$ cat config.mk
export PLATFORM = ihp-sg13g2
export DESIGN_NAME = seq_div_wb
export DESIGN_NICKNAME = d
export VERILOG_FILES = /design/src/rtl/div_pkg.sv /design/src/rtl/div_step.sv /design/src/rtl/seq_div_wb.sv
export SDC_FILE = /design/constraint.sdc
export NUM_CORES = 1
export LEC_CHECK = 0
export BUFFER_PORTS_ARGS = -buffer_cell sg13g2_buf_2
export CAP_MARGIN = 20
export CELL_PAD_IN_SITES_DETAIL_PLACEMENT = 0
export CELL_PAD_IN_SITES_GLOBAL_PLACEMENT = 2
export CORE_MARGIN = 30
export CORE_UTILIZATION = 30
export CTS_BUF_LIST = sg13g2_buf_8 sg13g2_buf_16
export DETAILED_ROUTE_END_ITERATION = 10
export GPL_TIMING_DRIVEN = 0
export PLACE_DENSITY = 0.73
export RECOVER_POWER = 25
export SLEW_MARGIN = 20
export SYNTH_ARGS = -nofsm -noshare
export SYNTH_HDL_FRONTEND = slang
export SYNTH_SLANG_ARGS = --single-unit
$ cat constraint.sdc
create_clock -name clk -period 3.9 [get_ports clk]
set_input_delay 0.195 -clock clk [delete_from_list [all_inputs] [get_ports clk]]
set_output_delay 0.195 -clock clk [all_outputs]
set_load 0.005 [all_outputs]
$ cat src/rtl/div_pkg.sv
// Shared types and constants for the iterative divider that feeds the regfile write port.
package div_pkg;

  typedef enum logic [1:0] {
    IDLE  = 2'd0,
    CALC  = 2'd1,
    FIXUP = 2'd2,
    WB    = 2'd3
  } div_state_t;

  localparam int OP_SIGNED_BIT = 0;
  localparam int OP_REM_BIT    = 1;

  localparam logic [4:0] XZR = 5'd31;

endpackage

$ cat src/rtl/div_step.sv
// One restoring-division iteration: shift in the next dividend bit, compare, subtract.
module div_step
  import div_pkg::*;
#(
  parameter int WIDTH = 64
) (
  input  logic [WIDTH-1:0] rem,
  input  logic [WIDTH-1:0] quo,
  input  logic [WIDTH-1:0] dvsr,
  output logic [WIDTH-1:0] rem_next,
  output logic [WIDTH-1:0] quo_next
);

  logic [WIDTH:0] shifted_s;
  logic [WIDTH:0] diff_s;

  // Bit WIDTH of the difference is the borrow: set exactly when shifted < dvsr.
  always_comb begin
    shifted_s = {rem, quo[WIDTH-1]};
    diff_s    = shifted_s - {1'b0, dvsr};
    if (diff_s[WIDTH]) begin
      rem_next = shifted_s[WIDTH-1:0];
    end else begin
      rem_next = diff_s[WIDTH-1:0];
    end
    quo_next = {quo[WIDTH-2:0], ~diff_s[WIDTH]};
  end

endmodule

$ cat src/rtl/seq_div_wb.sv
// Iterative UDIV/SDIV/UREM/SREM unit that writes its result straight into the regfile port,
// yielding to the pipeline's own writeback through wb_grant.
module seq_div_wb
  import div_pkg::*;
#(
  parameter int WIDTH = 64,
  parameter int CNT_W = $clog2(WIDTH) + 1
) (
  input  logic             clk,
  input  logic             reset_n,
  input  logic             start,
  input  logic [1:0]       op,
  input  logic [WIDTH-1:0] dividend,
  input  logic [WIDTH-1:0] divisor,
  input  logic [4:0]       dest,
  output logic             busy,
  input  logic             wb_grant,
  output logic             we3,
  output logic [4:0]       wa3,
  output logic [WIDTH-1:0] wd3,
  output logic             done
);

  div_state_t       state_r, state_nxt_s;
  logic [CNT_W-1:0] cnt_r;
  logic [WIDTH-1:0] rem_r, quo_r, dvsr_r, dvnd_r;
  logic [4:0]       dest_r;
  logic             rem_op_r, neg_q_r, neg_r_r, dvz_r;
  logic             busy_r, we3_r, done_r;
  logic [4:0]       wa3_r;
  logic [WIDTH-1:0] wd3_r;

  logic [WIDTH-1:0] rem_step_s, quo_step_s;
  logic             dvnd_neg_s, dvsr_neg_s;
  logic [WIDTH-1:0] q_res_s, r_res_s, result_s;

  div_step #(.WIDTH(WIDTH)) u_step (
    .rem      (rem_r),
    .quo      (quo_r),
    .dvsr     (dvsr_r),
    .rem_next (rem_step_s),
    .quo_next (quo_step_s)
  );

  assign dvnd_neg_s = op[OP_SIGNED_BIT] & dividend[WIDTH-1];
  assign dvsr_neg_s = op[OP_SIGNED_BIT] & divisor[WIDTH-1];

  // State register.
  always_ff @(posedge clk or negedge reset_n) begin
    if (!reset_n) begin
      state_r <= IDLE;
    end else begin
      state_r <= state_nxt_s;
    end
  end

  // Next-state decode.
  always_comb begin
    state_nxt_s = state_r;
    case (state_r)
      IDLE: begin
        if (start) begin
          state_nxt_s = (divisor == '0) ? FIXUP : CALC;
        end else begin
          state_nxt_s = IDLE;
        end
      end
      CALC: begin
        if (cnt_r == CNT_W'(1)) begin
          state_nxt_s = FIXUP;
        end else begin
          state_nxt_s = CALC;
        end
      end
      FIXUP: begin
        if (dest_r == XZR) begin
          state_nxt_s = IDLE;
        end else begin
          state_nxt_s = WB;
        end
      end
      WB: begin
        if (wb_grant) begin
          state_nxt_s = IDLE;
        end else begin
          state_nxt_s = WB;
        end
      end
      default: state_nxt_s = IDLE;
    endcase
  end

  // Sign fixup; MIN/-1 comes out right because negating MIN wraps back to MIN.
  always_comb begin
    if (dvz_r) begin
      q_res_s = '0;
      r_res_s = dvnd_r;
    end else begin
      q_res_s = neg_q_r ? -quo_r : quo_r;
      r_res_s = neg_r_r ? -rem_r : rem_r;
    end
    if (rem_op_r) begin
      result_s = r_res_s;
    end else begin
      result_s = q_res_s;
    end
  end

  // Operand capture and the per-cycle shift/subtract datapath.
  always_ff @(posedge clk or negedge reset_n) begin
    if (!reset_n) begin
      cnt_r    <= '0;
      rem_r    <= '0;
      quo_r    <= '0;
      dvsr_r   <= '0;
      dvnd_r   <= '0;
      dest_r   <= 5'd0;
      rem_op_r <= 1'b0;
      neg_q_r  <= 1'b0;
      neg_r_r  <= 1'b0;
      dvz_r    <= 1'b0;
    end else begin
      case (state_r)
        IDLE: begin
          if (start) begin
            cnt_r    <= CNT_W'(WIDTH);
            rem_r    <= '0;
            quo_r    <= dvnd_neg_s ? -dividend : dividend;
            dvsr_r   <= dvsr_neg_s ? -divisor : divisor;
            dvnd_r   <= dividend;
            dest_r   <= dest;
            rem_op_r <= op[OP_REM_BIT];
            neg_q_r  <= dvnd_neg_s ^ dvsr_neg_s;
            neg_r_r  <= dvnd_neg_s;
            dvz_r    <= (divisor == '0);
          end
        end
        CALC: begin
          rem_r <= rem_step_s;
          quo_r <= quo_step_s;
          cnt_r <= cnt_r - CNT_W'(1);
        end
        default: ;
      endcase
    end
  end

  // Registered handshake and write-port outputs; wa3/wd3 keep their last value outside WB.
  always_ff @(posedge clk or negedge reset_n) begin
    if (!reset_n) begin
      busy_r <= 1'b0;
      we3_r  <= 1'b0;
      done_r <= 1'b0;
      wa3_r  <= 5'd0;
      wd3_r  <= '0;
    end else begin
      busy_r <= (state_nxt_s != IDLE);
      done_r <= 1'b0;
      case (state_r)
        FIXUP: begin
          if (dest_r == XZR) begin
            done_r <= 1'b1;
          end else begin
            we3_r <= 1'b1;
            wa3_r <= dest_r;
            wd3_r <= result_s;
          end
        end
        WB: begin
          if (wb_grant) begin
            we3_r  <= 1'b0;
            done_r <= 1'b1;
          end
        end
        default: ;
      endcase
    end
  end

  assign busy = busy_r;
  assign we3  = we3_r;
  assign wa3  = wa3_r;
  assign wd3  = wd3_r;
  assign done = done_r;

endmodule
==> results of run 1 <==
metal layers:
layer	vias up	wire (µm)
Metal5	-	88
Metal4	15	5950
Metal3	579	69800
Metal2	11200	68000
Metal1	11900	-
path summary, 6_finish.rpt:
| kind | from | endpoint | slack (ns) | cells after the start |
|---|---|---|---|---|
| min in group asynchronous | reset_n | wd3[55] | 0.85 | 4 |
| setup / recovery | rem_r[0] | wd3[63] | 0.21 | 24 |
| hold / removal | dest[1] | dest_r[1] | 0.07 | 3 |
| setup reg to reg | rem_r[0] | wd3[63] | 0.21 | 24 |
| hold reg to reg | wd3[53] | wd3[53] | 0.28 | 2 |
| max in group asynchronous | reset_n | rem_r[23] | 2.39 | 6 |
final cells by class:
type                    count  area (µm²)
fillers                  9795       96700
multi-input cells        2342       23800
flip-flops and latches    346       17000
plain buffers             429        3270
repair buffers            392        3080
clock buffers              58        2630
inverters                 107         584
timing repair:
action,in CTS,in global routing
gates resized for setup,13,23
setup buffers,4,7
hold endpoints to repair,1,0
hold buffers,1,0
setup endpoints to repair,63,61
pin swaps,6,12
registers in the layout, indices dropped and copies added, names as in the netlist, 2 cells and up:
name and cells:
dvnd_r 64, dest_r 5, wd3 64, quo_r 64, wa3 5, dvsr_r 64
cnt_r 7, state_r 2, rem_r 64
worst max-delay path, cell delays in order (launching register included):
cell and delay [ns]:
dfrbpq_1 0.16, buf_2 0.12, or3_1 0.16, buf_2 0.10, nor4_2 0.16, nand3b_1 0.12
buf_2 0.11, or4_1 0.21, or4_1 0.21, buf_1 0.11, or4_1 0.18, buf_2 0.13
or3_1 0.16, buf_2 0.10, or3_1 0.14, buf_2 0.08, or3_1 0.13, buf_2 0.09
nor4_2 0.16, nand2_1 0.16, nor3_2 0.13, nor3_1 0.06, a21o_1 0.12, a221oi_1 0.34
o21ai_1 0.11
cell families (layout without fill, tap and decap cells):
family / after synthesis / in the layout / synth area share [%]
buffers and inverters: 539 / 986 / 8.66
AO/OA/AOI/OAI: 781 / 781 / 17.0
flip-flops: 346 / 346 / 38.1
multiplexers: 70 / 70 / 2.85
XOR/XNOR: 365 / 365 / 11.9
AND/OR/NAND/NOR: 1126 / 1126 / 21.5
cells in the mapped netlist, drive strengths merged (70+ instances only):
| cell | number |
|---|---|
| nand2 | 413 |
| nor2b | 77 |
| mux2 | 70 |
| xor2 | 112 |
| a22oi | 126 |
| o21ai | 467 |
| nor3 | 81 |
| a21oi | 125 |
| xnor2 | 253 |
| nand2b | 93 |
| inv | 107 |
| nor2 | 205 |
| buf | 432 |
| dfrbpq | 346 |
power groups by stage:
stage | clock network [µW] | registers, µW | logic, µW
global route | 3500 | 7830 | 11900
finish | 3360 | 7730 | 10700
floorplan | 0 | 7630 | 7210
global placement | 0 | 7820 | 10200
detailed placement | 0 | 7750 | 10600
CTS | 3360 | 7720 | 10700
metrics by stage:
stage / setup WS (ns) / utilization (%)
6_report: 0.214 / 34.2
2_1_floorplan: 0.836 / -
3_3_place_gp: -1.20 / 31.3
5_1_grt: 0.000398 / 34.2
4_1_cts: 0.0478 / 34.2
3_5_place_dp: -0.598 / 32.4
==> flow_summary_export.csv, run 1 <==
group,metric,value,unit
die,taps,0,
power,cellPowerDensity,433,nW/µm²
timing,rsz0062_at_grt,"false",
timing,min_period_over_period,94.5,%
routing,dr.pass1.iters,5,
timing,fin_skew,0.0113,ns
routing,via_per_inst,6.44,
setup_path,cp.required,4.06,ns
global_routing,busiest_layer,"Metal2",
layout,design_area,50300,µm²
routing,drt_wl_total,144,mm
power,seqPwrFrac,35.5,%
synth,netlist_instances,3227,
global_routing,grt_first_pass_wirelength,200,mm
global_routing,antenna_found_initial,1,
power,pwr-share-clk,15.4,%
die,rows,101,
global_routing,grt-ovfl-total,0,
clock_tree,cts_num_sinks,346,
clock_tree,insertion_delay,0.30,ns
power,power_frac_comb,49.1,%
synth,ys_top_cells_by_area,"dfrbpq_1, o21ai_1, xnor2_1",
setup_path,setup.worst_path.start_class,"flop",
timing,drv_fanout,0,
placement,placed_area,47600,µm²
global_routing,use_metal3,16.1,%
setup_path,path_class,"reg -> reg",
timing,fin_tns_setup,0,ns
layout,final_layout_size_suffix_gt1_share,6.18,%
routing,drt_iter0_drc,1353,
die,core_region_area,147000,µm²
die,die_y,445,µm
layout,mostFrequentLayoutCell,"buf_1",
placement,post-place-cells,3607,
layout,instances_no_fill,3674,
placement,hpwlAfterDp,119,mm
clock_tree,cts.clk_slew.worst_paths,0.02,ns
global_routing,grt_pass1_vias,23800,
clock_tree,cts_tree,"built",
timing,slew_headroom,81.5,%
routing,avgRoutedWirePerCell,39.1,µm
synth,ys_warn_count,1,
setup_path,crit_path_max_fanout,8,
synth,ys_seq_elements,346,
synth,yosys.area.top_type,"dfrbpq_1",
power,max-vdd-ir-drop,8210,µV
synth,synth.net_count,3366,
global_routing,grt_usage,9.18,%
status,outcome,"complete, no violations",
clock_tree,ctsLongestPathBuffers,3,
timing,setup_viol,0,
clock_tree,cts_root_buffer,"buf_16",
timing,fmax,0.271,GHz
synth,syn_avg_cell_area,13.8,µm²
job,drv_cap,0,
placement,routabilityCongestion,0.521,
synth,synth_area,44500,µm²
global_routing,grt_start_max_net_pins,9,
clock_tree,cts-buffers-inserted,53,
power,p_int,13700,µW
timing,min_period,3.69,ns
power,switching_power,8110,µW
setup_path,worst_ep_arrival_time,3.84,ns
layout,nets,3810,
layout,most-common-layout-cells,"buf_1, o21ai_1, nand2_1",
die,fp.dieW,445,µm
synth,seq_area_frac_synth,38.1,%
timing,finalHoldViolCount,0,
routing,ant_nets,0,
die,fp.dieArea,198000,µm²
layout,diodes,0,
layout,areaGrowthSynthToFinish,13.0,%
placement,portBuffers,162,
power,power,21800,µW
power,p_leak,6.25,µW
worst_hold_path,min_path_type,"in -> reg",
global_routing,use_metal4,0.254,%
die,initial_core_util,30.3,%
power,switching_share,37.2,%
synth,synth_cell_types,33,
die,io_pins,211,
synth,ys.flop_type,"dfrbpq_1",
setup_path,worstSetupEndpointType,"flop",
routing,route.detailed.drc,0,
timing,worst_pin_slew,0.463,ns
synth,synth_top_area_share,38.1,%
global_routing,use_metal2,20.8,%
routing,vias,23700,
clock_tree,h-tree-depth,3,
timing,drv_slew,0,
timing,whs,0.0699,ns
(Power assumes the default switching activity.)
==> run 2: changes to the inputs <==
- MAX_ROUTING_LAYER: unset -> Metal4
==> run 2 against run 1 <==
Against the previous run:
- core utilization is the same
- non-clock buffer count unchanged
- final area is the same
- sequential cell count unchanged
- critical endpoint unchanged
- largest power group unchanged
- highest routed layer is now Metal4
==> flow_summary_export.csv, run 2 (same netlist as run 1, synthesis figures left out) <==
group,metric,value,unit
die,die_y,445,µm
clock_tree,insertion_delay,0.29,ns
timing,fin_skew,0.00852,ns
die,rows,101,
timing,slew_headroom,83.3,%
clock_tree,cts_num_sinks,346,
clock_tree,cts_tree,"built",
clock_tree,cts_root_buffer,"buf_16",
global_routing,grt_pass1_vias,23900,
routing,via_per_inst,6.38,
setup_path,cp_top_family,"simple AND/OR/NAND/NOR gates",
worst_hold_path,hold_end,"dest_r[1]",
die,fp.dieArea,198000,µm²
power,max-vdd-ir-drop,7720,µV
layout,most-common-layout-cells,"buf_1, o21ai_1, nand2_1",
global_routing,grt_start_max_net_pins,9,
timing,fmax,0.274,GHz
timing,worst_pin_slew,0.418,ns
setup_path,crit_chain,"buf_2 -> or3_1 -> buf_2 -> nor4_2 -> nand3b_1 -> buf_2 -> or4_1 -> or4_1 -> buf_1 -> or4_1 -> buf_2 -> or3_1 -> buf_2 -> or3_1 -> buf_2 -> or3_1 -> buf_2 -> nor4_2 -> nand2_1 -> nor3_2 -> nor3_1 -> a21o_1 -> a221oi_1 -> o21ai_1",
layout,areaGrowthSynthToFinish,13.0,%
clock_tree,cts.clk_slew.worst_paths,0.02,ns
global_routing,grt-ovfl-total,0,
setup_path,worstSetupEndpointType,"flop",
power,cellPowerDensity,433,nW/µm²
power,p_leak,6.25,µW
timing,whs,0.0719,ns
setup_path,path_class,"reg -> reg",
die,taps,0,
placement,hpwlAfterDp,119,mm
global_routing,grt_usage,12.7,%
setup_path,r2r_cells,24,
timing,min_period_over_period,93.5,%
die,fp.dieW,445,µm
setup_path,critPathMaxStageDelay,0.29,ns
global_routing,grt_first_pass_wirelength,200,mm
timing,setup_viol,0,
setup_path,setup.worst_path.start_class,"flop",
status,outcome,"complete, no violations",
routing,dr.pass1.iters,5,
routing,ant_nets,0,
routing,drt_iter0_drc,1294,
clock_tree,cts-buffers-inserted,53,
layout,nFillCells,9793,
timing,min_period,3.65,ns
global_routing,antenna_found_initial,1,
setup_path,crit_top_cell,"buf_2",
layout,nets,3810,
timing,rsz0062_at_grt,"false",
worst_hold_path,min_path_cells,3,
routing,route.detailed.drc,0,
placement,routabilityCongestion,0.647,
layout,mostFrequentLayoutCell,"buf_1",
timing,drv_fanout,0,
setup_path,cp.required,4.06,ns
die,core_region_area,147000,µm²
routing,drt_wl_total,144,mm
job,drv_cap,0,
worst_hold_path,worstHoldStart,"dest[1]",
placement,portBuffers,162,
setup_path,slowest_stage,"a221oi_1",
worst_hold_path,min_path_type,"in -> reg",
timing,finalHoldViolCount,0,
setup_path,r2r-start,"rem_r[0]",
clock_tree,h-tree-depth,3,
setup_path,worst_ep_arrival_time,3.81,ns
layout,final_layout_size_suffix_gt1_share,6.18,%
die,initial_core_util,30.3,%
die,io_pins,211,
routing,vias,23500,
setup_path,worstReg2RegEnd,"wd3[63]",
setup_path,r2r_setup_slack,0.25,ns
timing,fin_tns_setup,0,ns
setup_path,crit_path_max_fanout,8,
clock_tree,ctsLongestPathBuffers,3,
setup_path,critical_path_buf_inv_count,8,
timing,drv_slew,0,
routing,avgRoutedWirePerCell,39.1,µm
[run 2: metal layers]
metal	vias to the layer above	global-route usage, %	wire (µm)
Metal1	11900	-	-
Metal2	11100	20.7	67900
Metal3	519	16.1	69800
Metal4	0	0.317	6030
Metal5	-	-	0
[run 2: report_power, final]
| part | internal (µW) | switching, µW |
|---|---|---|
| clock | 2160 | 1180 |
| sequential | 7290 | 441 |
| combinational | 4210 | 6470 |
[run 2: worst max path at each step]
stage / startpoint / to / slack [ns] / depth (start not counted)
after floorplan: rem_r[0] / wd3[63] / 0.84 / 24
after global placement: reset_n / dvsr_r[45] / -1.20 / 1
after detailed placement: rem_r[7] / rem_r[55] / -0.60 / 24
after CTS: rem_r[7] / rem_r[23] / 0.05 / 26
after global routing: rem_r[8] / rem_r[56] / 0.001 / 27
final: rem_r[0] / wd3[63] / 0.25 / 24
[run 2: worst register-to-register path, stage delays in order (launching register included)]
cell and delay (ns):
dfrbpq_1 0.16, buf_2 0.12, or3_1 0.16, buf_2 0.10, nor4_2 0.17, nand3b_1 0.12
buf_2 0.12, or4_1 0.21, or4_1 0.21, buf_1 0.11, or4_1 0.18, buf_2 0.13
or3_1 0.16, buf_2 0.10, or3_1 0.14, buf_2 0.08, or3_1 0.13, buf_2 0.09
nor4_2 0.16, nand2_1 0.16, nor3_2 0.13, nor3_1 0.06, a21o_1 0.12, a221oi_1 0.29
o21ai_1 0.11
[run 2: cell type report]
type | count | area, µm² | share of cell area (%)
multi-input cells | 2342 | 23800 | 47.3
flip-flops and latches | 346 | 17000 | 33.7
plain buffers | 429 | 3260 | 6.48
repair buffers | 392 | 3080 | 6.12
clock buffers | 58 | 2630 | 5.23
inverters | 107 | 584 | 1.16
diodes | 2 | 10.9 | 0.0216
[run 2: repair_timing]
item,4_1_cts,5_1_grt
hold buffers,1,0
setup endpoints to repair,63,58
setup buffers,4,7
resized for setup,13,20
endpoints found under the hold margin,1,0
pin swaps,6,12
[run 2: stage by stage]
stage	utilization [%]	area [µm²]	worst slack (ns)	power [µW]	cells
4_1_cts	34.2	50300	0.0478	21800	3670
2_1_floorplan	-	44500	0.836	14800	3227
5_1_grt	34.2	50300	0.00115	23200	3675
6_report	34.2	50300	0.253	21800	3676
3_5_place_dp	32.4	47600	-0.598	18400	3607
3_3_place_gp	31.3	46000	-1.20	18000	3389
==> run 3: changes to the inputs <==
- PLACE_DENSITY: 0.73 -> unset
- PLACE_DENSITY_LB_ADDON: unset -> 0.1
==> run 3 against run 2 <==
Against the previous run:
- count of clock-buffer cells in the layout stayed put
- via count increased by 1.4%
- total power is 1.6% higher
- clock power is essentially flat
- hold slack gained 0.024 ns
- critical endpoint unchanged
- largest cell class unchanged
==> flow_summary_export.csv, run 3 (same netlist as run 1, synthesis figures left out) <==
group,metric,value,unit
power,switching_power,8320,µW
layout,most-common-layout-cells,"buf_1, o21ai_1, nand2_1",
die,die_y,445,µm
timing,drv_slew,0,
timing,slew_headroom,82.2,%
clock_tree,cts_tree,"built",
setup_path,worstSetupEndpointType,"flop",
global_routing,antenna_found_initial,3,
placement,pre_cts_slack,-0.792,ns
setup_path,critical_path_buf_inv_count,8,
setup_path,slowest_stage,"a221oi_1",
routing,dr.pass1.iters,5,
setup_path,critPathMaxStageDelay,0.35,ns
die,io_pins,211,
clock_tree,h-tree-depth,3,
layout,mostFrequentLayoutCell,"buf_1",
placement,hpwlAfterDp,127,mm
global_routing,grt_first_pass_wirelength,211,mm
routing,avgRoutedWirePerCell,41.4,µm
timing,finalHoldViolCount,0,
global_routing,grt_usage,13.5,%
routing,ant_nets,0,
layout,areaGrowthSynthToFinish,13.3,%
routing,route.detailed.drc,0,
die,rows,101,
routing,via_per_inst,6.46,
power,seqPwrFrac,35.0,%
timing,min_period_over_period,95.4,%
clock_tree,cts_root_buffer,"buf_16",
placement,placed_area,47600,µm²
die,taps,0,
die,fp.dieArea,198000,µm²
setup_path,worst_ep_arrival_time,3.88,ns
power,p_int,13800,µW
setup_path,setup.worst_path.start_class,"flop",
power,cellPowerDensity,438,nW/µm²
placement,portBuffers,162,
clock_tree,insertion_delay,0.30,ns
power,switching_share,37.6,%
die,initial_core_util,30.3,%
power,pwr-share-clk,15.2,%
routing,drt_wl_total,153,mm
layout,final_core_util,34.3,%
clock_tree,cts-buffers-inserted,53,
timing,worst_pin_slew,0.447,ns
setup_path,cp_top_family,"simple AND/OR/NAND/NOR gates",
timing,min_period,3.72,ns
power,power_frac_comb,49.8,%
status,outcome,"complete, no violations",
layout,final_layout_size_suffix_gt1_share,6.11,%
timing,setup_viol,0,
setup_path,crit_top_cell,"buf_2",
timing,fin_skew,0.0107,ns
routing,drt_iter0_drc,1598,
setup_path,cp.required,4.06,ns
clock_tree,cts_num_sinks,346,
timing,worst_slack,0.178,ns
routing,vias,23800,
timing,fin_tns_setup,0,ns
die,core_region_area,147000,µm²
clock_tree,cts.clk_slew.worst_paths,0.03,ns
power,max-vdd-ir-drop,13200,µV
job,drv_cap,0,
global_routing,grt_pass1_vias,24300,
layout,nets,3819,
power,p_leak,6.23,µW
setup_path,crit_chain,"buf_2 -> or3_1 -> buf_2 -> nor4_2 -> nand3b_1 -> buf_2 -> or4_1 -> or4_1 -> buf_1 -> or4_1 -> buf_2 -> or3_1 -> buf_2 -> or3_1 -> buf_2 -> or3_1 -> buf_2 -> nor4_2 -> nand2_2 -> nor3_2 -> nor3_1 -> a21o_1 -> a221oi_1 -> o21ai_1",
die,fp.dieW,445,µm
global_routing,grt-ovfl-total,0,
layout,design_area,50500,µm²
clock_tree,ctsLongestPathBuffers,3,
placement,routabilityCongestion,0.635,
timing,whs,0.0959,ns
worst_hold_path,min_path_type,"in -> reg",
timing,drv_fanout,0,
setup_path,crit_path_max_fanout,8,
global_routing,grt_start_max_net_pins,9,
timing,fmax,0.269,GHz
setup_path,path_class,"reg -> reg",
run 3: per-stage QoR:
step / total power (µW) / std cells
CTS: 22100 / 3674
global route: 23600 / 3684
floorplan: 14800 / 3227
detailed placement: 18600 / 3610
finish: 22100 / 3684
global placement: 18200 / 3389
run 3: repair_timing:
item,4_1_cts,5_1_grt
pin swaps,7,17
setup buffers,5,15
endpoints found under the hold margin,2,0
endpoints found under the setup margin,65,65
resized for setup,20,23
hold buffers,2,0
run 3: worst register-to-register path, stage by stage (launching register included):
cell	delay, ns
dfrbpq_1	0.16
buf_2	0.12
or3_1	0.16
buf_2	0.10
nor4_2	0.19
nand3b_1	0.15
buf_2	0.12
or4_1	0.22
or4_1	0.22
buf_1	0.11
or4_1	0.18
buf_2	0.13
or3_1	0.16
buf_2	0.10
or3_1	0.15
buf_2	0.08
or3_1	0.12
buf_2	0.09
nor4_2	0.17
nand2_2	0.11
nor3_2	0.10
nor3_1	0.06
a21o_1	0.12
a221oi_1	0.35
o21ai_1	0.10
run 3: per-layer routing:
layer	up-vias	track usage, %	wire, µm	part of all wire, %
Metal1	11900	-	-	-
Metal2	11300	22.5	74000	49
Metal3	588	16.8	72700	48
Metal4	0	0.393	5870	3.8
Metal5	-	-	0	0
run 3: final cells by class:
type	count	area [µm²]
Fill cell	9908	96500
Multi-Input combinational cell	2342	23800
Sequential cell	346	17000
Inverter	107	582
Antenna cell	1	5.44
Buffer	425	3280
Timing Repair Buffer	405	3240
Clock buffer	58	2630
run 3: power groups by stage:
stage                     Sequential [µW]  Combinational, µW  Clock (µW)
after floorplan                      7630               7210           0
after global placement               7830              10300           0
after detailed placement             7760              10800           0
after CTS                            7730              11000        3390
after global routing                 7850              12300        3530
final                                7750              11000        3370
run 3: worst paths after layout:
path / from / end / slack [ns] / cells after the start
min in group asynchronous: reset_n / rem_r[62] / 0.77 / 3
max: rem_r[0] / wd3[63] / 0.18 / 24
max reg2reg: rem_r[0] / wd3[63] / 0.18 / 24
min reg2reg: wd3[0] / wd3[0] / 0.28 / 2
min: op[1] / rem_op_r / 0.1 / 3
max in group asynchronous: reset_n / wd3[52] / 2.28 / 6
